[config.mk]
export PLATFORM = ihp-sg13g2
export DESIGN_NAME = pool2d_stream
export DESIGN_NICKNAME = d
export VERILOG_FILES = /design/src/rtl/cnn_pkg.sv /design/src/rtl/pool_line_buffer.sv /design/src/rtl/pool2d_stream.sv
export SDC_FILE = /design/constraint.sdc
export NUM_CORES = 2
export LEC_CHECK = 0
export ABC_CLOCK_PERIOD_IN_PS = 2600
export CELL_PAD_IN_SITES_DETAIL_PLACEMENT = 0
export CELL_PAD_IN_SITES_GLOBAL_PLACEMENT = 1
export CORE_MARGIN = 20
export CORE_UTILIZATION = 48
export CTS_BUF_LIST = sg13g2_buf_8
export DETAILED_ROUTE_END_ITERATION = 10
export DONT_BUFFER_PORTS = 1
export PLACE_DENSITY_LB_ADDON = 0.1
export SLEW_MARGIN = 10
export SYNTH_ARGS = -nofsm -noshare
export SYNTH_HDL_FRONTEND = slang
export SYNTH_SLANG_ARGS = --single-unit
[constraint.sdc]
create_clock -name i_clk -period 2.6 [get_ports i_clk]
set_input_delay 0.13 -clock i_clk [delete_from_list [all_inputs] [get_ports i_clk]]
set_output_delay 0.13 -clock i_clk [all_outputs]
set_load 0.02 [all_outputs]
[src/rtl/cnn_pkg.sv]
// Shared types and helpers for the conv pipeline stages.
package cnn_pkg;

  localparam int unsigned FEATURE_WIDTH = 16;

  typedef logic signed [FEATURE_WIDTH-1:0] feature_t;

  typedef enum logic {
    POOL_MAX = 1'b0,
    POOL_AVG = 1'b1
  } pool_mode_e;

  // Address/counter width that never collapses to zero bits.
  function automatic int unsigned clog2_min1(input int unsigned n);
    return (n > 1) ? $clog2(n) : 1;
  endfunction

endpackage

[src/rtl/pool_line_buffer.sv]
// Single write / single read register array holding the pooled row pairs.
// Reads are combinational, so a read of the slot being written returns the old word.
module pool_line_buffer
  import cnn_pkg::*;
#(
  parameter int unsigned DEPTH  = 14,
  parameter int unsigned WIDTH  = 102,
  localparam int unsigned ADDR_W = clog2_min1(DEPTH)
) (
  input  logic              clk,
  input  logic              wr_en,
  input  logic [ADDR_W-1:0] wr_addr,
  input  logic [WIDTH-1:0]  wr_data,
  input  logic [ADDR_W-1:0] rd_addr,
  output logic [WIDTH-1:0]  rd_data
);

  logic [WIDTH-1:0] mem_q [DEPTH];

  // Storage write; contents need no reset because every slot is written before it is read.
  always_ff @(posedge clk) begin
    if (wr_en) begin
      mem_q[wr_addr] <= wr_data;
    end
  end

  assign rd_data = mem_q[rd_addr];

endmodule

[src/rtl/pool2d_stream.sv]
// 2x2 stride-2 pooling over a raster pixel stream, all channels in parallel.
// Even rows store the horizontal pair result per column pair; odd rows combine it
// with the current pair and emit one pooled pixel.
module pool2d_stream
  import cnn_pkg::*;
#(
  parameter int unsigned DATA_WIDTH   = 16,
  parameter int unsigned NUM_CHANNELS = 6,
  parameter int unsigned NUM_COLUMNS  = 28,
  parameter int unsigned NUM_ROWS     = 28,
  parameter pool_mode_e  POOL_MODE    = POOL_MAX
) (
  input  logic                         i_clk,
  input  logic                         i_rst_n,
  input  logic                         i_valid,
  input  logic signed [DATA_WIDTH-1:0] i_features [NUM_CHANNELS],
  input  logic                         i_flush,
  output logic                         o_valid,
  output logic signed [DATA_WIDTH-1:0] o_features [NUM_CHANNELS],
  output logic                         o_last
);

  localparam int unsigned COL_W     = clog2_min1(NUM_COLUMNS);
  localparam int unsigned ROW_W     = clog2_min1(NUM_ROWS);
  localparam int unsigned LB_DEPTH  = NUM_COLUMNS / 2;
  localparam int unsigned LB_ADDR_W = clog2_min1(LB_DEPTH);
  localparam int unsigned HW        = DATA_WIDTH + 1;
  localparam int unsigned VW        = DATA_WIDTH + 2;
  localparam int unsigned LB_W      = NUM_CHANNELS * HW;

  // Frame geometry must tile exactly into 2x2 windows.
  if ((NUM_COLUMNS % 2) != 0 || NUM_COLUMNS < 2) begin : g_bad_columns
    $error("pool2d_stream: NUM_COLUMNS must be even and at least 2");
  end
  if ((NUM_ROWS % 2) != 0 || NUM_ROWS < 2) begin : g_bad_rows
    $error("pool2d_stream: NUM_ROWS must be even and at least 2");
  end

  logic [COL_W-1:0]             col_q;
  logic [ROW_W-1:0]             row_q;
  logic signed [DATA_WIDTH-1:0] hreg_q [NUM_CHANNELS];

  logic                         accept;
  logic                         col_odd;
  logic                         row_odd;
  logic                         col_last;
  logic                         row_last;
  logic [LB_ADDR_W-1:0]         lb_addr;
  logic                         lb_wr_en;
  logic [LB_W-1:0]              lb_wr_data;
  logic [LB_W-1:0]              lb_rd_data;
  logic [NUM_CHANNELS*DATA_WIDTH-1:0] res_flat;

  assign accept   = i_valid & ~i_flush;
  assign col_odd  = col_q[0];
  assign row_odd  = row_q[0];
  assign col_last = (col_q == COL_W'(NUM_COLUMNS - 1));
  assign row_last = (row_q == ROW_W'(NUM_ROWS - 1));
  assign lb_addr  = LB_ADDR_W'(col_q >> 1);
  assign lb_wr_en = accept & col_odd & ~row_odd;

  pool_line_buffer #(
    .DEPTH (LB_DEPTH),
    .WIDTH (LB_W)
  ) u_line_buffer (
    .clk     (i_clk),
    .wr_en   (lb_wr_en),
    .wr_addr (lb_addr),
    .wr_data (lb_wr_data),
    .rd_addr (lb_addr),
    .rd_data (lb_rd_data)
  );

  // Per-channel horizontal and vertical combine.
  for (genvar c = 0; c < NUM_CHANNELS; c++) begin : g_ch
    logic signed [DATA_WIDTH-1:0] px;
    logic signed [DATA_WIDTH-1:0] hr;
    logic signed [HW-1:0]         hcomb;
    logic signed [HW-1:0]         lb_h;
    logic signed [DATA_WIDTH-1:0] res;

    assign px   = i_features[c];
    assign hr   = hreg_q[c];
    assign lb_h = lb_rd_data[c*HW +: HW];

    if (POOL_MODE == POOL_MAX) begin : g_max
      // Max values stay in DATA_WIDTH; the extra buffer bit is just sign extension.
      logic signed [DATA_WIDTH-1:0] hmax;
      assign hmax  = (px > hr) ? px : hr;
      assign hcomb = HW'(hmax);
      assign res   = (lb_h > hcomb) ? DATA_WIDTH'(lb_h) : hmax;
    end else begin : g_avg
      // Four-pixel sum plus 2, arithmetic shift by 2: rounds half up, always fits DATA_WIDTH.
      assign hcomb = HW'(hr) + HW'(px);
      assign res   = DATA_WIDTH'((VW'(lb_h) + VW'(hcomb) + VW'(2)) >>> 2);
    end

    assign lb_wr_data[c*HW +: HW]             = hcomb;
    assign res_flat[c*DATA_WIDTH +: DATA_WIDTH] = res;
  end

  // Horizontal partner capture on even columns.
  always_ff @(posedge i_clk or negedge i_rst_n) begin
    if (!i_rst_n) begin
      for (int c = 0; c < NUM_CHANNELS; c++) begin
        hreg_q[c] <= '0;
      end
    end else if (accept && !col_odd) begin
      for (int c = 0; c < NUM_CHANNELS; c++) begin
        hreg_q[c] <= i_features[c];
      end
    end
  end

  // Raster position counters and registered pooled output.
  always_ff @(posedge i_clk or negedge i_rst_n) begin
    if (!i_rst_n) begin
      col_q   <= '0;
      row_q   <= '0;
      o_valid <= 1'b0;
      o_last  <= 1'b0;
      for (int c = 0; c < NUM_CHANNELS; c++) begin
        o_features[c] <= '0;
      end
    end else begin
      o_valid <= 1'b0;
      o_last  <= 1'b0;
      if (i_flush) begin
        col_q <= '0;
        row_q <= '0;
      end else if (i_valid) begin
        if (col_last) begin
          col_q <= '0;
          row_q <= row_last ? '0 : row_q + ROW_W'(1);
        end else begin
          col_q <= col_q + COL_W'(1);
        end
        if (col_odd && row_odd) begin
          o_valid <= 1'b1;
          o_last  <= row_last & col_last;
          for (int c = 0; c < NUM_CHANNELS; c++) begin
            o_features[c] <= res_flat[c*DATA_WIDTH +: DATA_WIDTH];
          end
        end
      end
    end
  end

endmodule

==> summary by stage <==
Layout
The multi-input combinational cells in the finished layout cover a total of roughly 57,000 um^2. The final layout contains ~10,000 nets. The total of fill cells in the finished design is around 16,000.

Leaving out fill and tap cells, the most frequent cell in the layout is sg13g2_nand2_1. Compared with the post-synthesis result, the final layout area differs by 17.5%. The sequential cells in the finished layout cover a total of 75,900 um^2. Leaving out fill and tap cells, the most frequent cells in the layout are sg13g2_nand2_1, sg13g2_dfrbpq_1, sg13g2_o21ai_1. The final non-filler cell total is 10,100. Measured on the finished design, the core utilization comes to between 50% and 60%.

The ratio of cells with drive above 1 in the final layout is 7.95%.

Critical path
STA classifies the critical path startpoint as a register. The delay contributed by the slowest stage of the critical path is between 0.2 and 0.3 ns. The maximum fanout encountered on the critical timing path is 8. At the worst endpoint, the arrival time is 3.07 ns. Following the worst setup path forward leads to its endpoint at o_features[71]$_DFFE_PN0P_. The start point of the critical path is g_ch[1].hr[10]$_DFFE_PN0P_. The beginning of the worst register-to-register path is g_ch[1].hr[10]$_DFFE_PN0P_.

The setup path with the least slack is of type reg2reg. The most prevalent standard cell on the critical path is sg13g2_a221oi_1. The worst setup path is captured at a register. The largest individual stage delay along the critical path comes from the cell sg13g2_or4_1. For the worst setup path, the data required time is 2.95 ns. Traced cell by cell, the critical path runs through xor2_1, or4_1, nor3_2, o21ai_1, a221oi_1, buf_4, buf_2, o21ai_1, buf_1, nand3_1, nand4_1, a221oi_1, a221oi_1, or2_1, or2_2, buf_8, a221oi_1. The worst-case reg-to-reg path depth is 17. The worst flop-to-flop path endpoint is o_features[71]$_DFFE_PN0P_.

The worst register-to-register path has a setup slack of -0.11 ns.

Drt
The Metal2 routed wirelength after detailed routing is approximately 160,000 um. The Metal4 wire length is around 6600 um. Before antenna repair, the detailed router went through 4 iterations. For this block, the routed nets add up to 300,000 um of wire. The via count is around 60,000.

The Metal3 wirelength from detailed routing is 133,000 um. The via density per instance is around 6. For this run, design rule violations remaining after detail routing come to 0.

The final routed wire length divided by cell count is around 30 um. The count of nets left with antenna violations once routing finished came out at 0. The number of violations reported at the end of detailed-routing iteration 0 is roughly 2,800.

Timing
The count of final setup violators is 46. The final worst setup slack is -0.114 ns. The max-fanout violation count is 1. The number of hold violations in the final report is 0.

On the final layout, the worst hold slack is slightly below 0.08 ns. The achievable frequency is ~370 MHz. The final critical path time including I/O delays and setup is 2.71 ns. The headroom to the max-slew limit is between 80% and 90%. The clock arrives with about 0.025 ns of skew. Of the available clock period, the critical path in the final layout requires 104%. Setup repair after global routing could not meet its margin everywhere. The transition time of the tightest slew-check pin is 0.457 ns. The number of pins with negative max-slew slack in the final report is 0.

Synth
Counting flops and latches in the post-synthesis netlist gives roughly 1,500. The post-synthesis compound-gate area fraction is 12.8%. The main combinational cell family by area after synthesis is simple AND/OR/NAND/NOR gates. The prevailing post-synth register cell is sg13g2_dfrbpq_1. The post-synthesis share of cell area spent on xor and xnor gates is just over 1%. The cell area that synthesis handed to floorplanning was between 100,000 and 150,000 um^2. The synthesized-area fraction occupied by and/or/nand/nor cells is 13.2%. Multiplexer cells account for approximately 12% of the synthesized area. Of the synthesized area, sequential elements account for 53.2%. The synthesized area divided by synthesized cell count is around 19 um^2. The number of distinct library cells after synthesis is 41.

The total number of yosys warnings is 1. The number of standard cells after synthesis is around 7,700.

Floorplanning
The core area is slightly below 300,000 um^2. The floorplan step set the die height to between 500 and 600 um. From left edge to right edge, the die measures around 600 um. During I/O placement, the number of pins put on the boundary was just under 200.

The number of rows created at floorplan is about 140. The flow inserted 0 tap cells. The initial core utilization is 48.4%. The floorplan step defined a die boundary enclosing ~340,000 um^2.

Outcome
The checks that failed: fanout limit, setup timing. The flow ran to the end, but the final reports show violations.

Pwr
Power spread over the standard cell area amounts to ~360 nW/um^2. The total power consumption of the routed design is roughly 0.06 W. The worst IR drop on VDD is 32.2 mV. The analysis attributes to cell leakage a power of between 8000 and 9000 nW.

GRT
Entering global routing, the biggest net connects 34 pins. The via count of the first global-routing pass is 61,300. The number of antenna violations at the first check in global routing is 6. Global routing used around 11% of the available tracks.

The first global-routing pass estimated between 400,000 and 500,000 um of wire. The total congestion overflow after global routing is 0.

Placed design
Detailed placement finished with a half-perimeter wire length of around 230,000 um. Port buffering added 0 buffers. OpenSTA, run right after detailed placement, puts the worst setup slack at -0.341 ns.

The placer's final routability congestion estimate is about 0.47. Once placement completed, the tool counted placed cells totaling around 9,500.

Hold path
The worst min-delay path class is in2reg.

Clock network
In this run the clock root is driven by a sg13g2_buf_8. TritonCTS built the clock tree. The total clock buffers created by CTS is between 200 and 250. The CTS H-tree depth is 5. The tree built by TritonCTS fans out to between 1,500 and 2,000 sinks. After clock tree synthesis, the clock-pin slew on the worst setup and hold paths is approximately 0.03 ns.

The clock reaches the later pin of the worst-skew pair after approximately 0.52 ns. Counting along the longest clock path gives a buffer depth of 4.

Run
Max-cap violations in this run came to 0.
## cell families after synthesis
kind of cell,count (synthesis)
AND/OR/NAND/NOR,2347
buffers and inverters,1163
other,1
multiplexers,576
AO/OA/AOI/OAI,1919
flip-flops,1548
XOR/XNOR,101
## how the worst min path moves through the flow
stage	start	end	slack (ns)	depth (start not counted)
floorplan	i_rst_n	col_q[0]$_DFFE_PN0P_	0.23	0
global placement	i_features[37]	g_ch[3].hr[5]$_DFFE_PN0P_	0.23	2
detailed placement	i_features[2]	g_ch[5].hr[2]$_DFFE_PN0P_	0.23	2
CTS	i_features[77]	g_ch[1].hr[13]$_DFFE_PN0P_	0.002	3
global route	i_features[49]	g_ch[2].hr[1]$_DFFE_PN0P_	0.0005	3
finish	i_features[58]	u_line_buffer.mem_q[12][44]$_DFFE_PP_	0.08	3
## sequential cells by signal, indices dropped and copies added, names as in the netlist
register / count
row_q: 5
g_ch.hr: 96
o_valid: 1
u_line_buffer.mem_q: 1344
col_q: 5
o_features: 96
o_last: 1
## through the flow
stage | setup TNS, ns | instance area [um^2]
after floorplan | 0 | 152000
after global placement | -9.97 | 156000
after detailed placement | -13.96 | 156000
after CTS | -0.0489 | 165000
after global routing | -12.91 | 168000
final | -2.51 | 168000
## where the power goes
part           internal, W  total [W]  switching (W)
logic              0.00602     0.0124        0.00641
registers           0.0338     0.0343       0.000453
clock network      0.00695     0.0131        0.00611
total               0.0468     0.0598         0.0130
## critical path: cells and delay by family, from the launching register on
family / cells / cell delay [ns]
compound gates: 6 / 0.92
simple gates: 6 / 0.89
buf+inv: 4 / 0.46
flops: 1 / 0.18
xor+xnor: 1 / 0.12
## routing by layer
layer	GRT usage (%)	vias to the layer above	part of all wire [%]
Metal1	-	31500	-
Metal2	26.3	28300	54
Metal5	0	-	0.070
Metal3	17.9	1001	44
Metal4	0.126	31	2.2
## synthesized netlist by cell type, types with 87 or more instances
cell / count / area, um^2
sg13g2_dfrbpq_1: 1548 / 75800
sg13g2_mux4_1: 368 / 14000
sg13g2_buf_2: 225 / 2040
sg13g2_nand2b_1: 112 / 1020
sg13g2_o21ai_1: 1531 / 13900
sg13g2_mux2_1: 206 / 3740
sg13g2_nand3_1: 99 / 898
sg13g2_inv_1: 231 / 1260
sg13g2_buf_1: 525 / 3810
sg13g2_a22oi_1: 87 / 944
sg13g2_a21oi_1: 159 / 1440
sg13g2_nor2_1: 144 / 1050
sg13g2_buf_4: 121 / 1760
sg13g2_nand2_1: 1571 / 11400
## what timing repair did
action	in CTS	in global routing
hold buffers	128	30
cloned	0	0
resized for setup	99	197
setup buffers	100	88
hold endpoints to repair	305	30
pin swaps	67	180
endpoints found under the setup margin	90	132
## final cells by class
cell class,instances,share of cell area (%)
Antenna cell,9,0.0292
Clock buffer,245,3.45
Clock inverter,3,0.0108
Inverter,232,0.756
Multi-Input combinational cell,4943,33.9
Sequential cell,1548,45.3
Tie cell,1344,5.82
Timing Repair Buffer,1773,10.8
No activity file was read; power rests on OpenSTA's default activity.
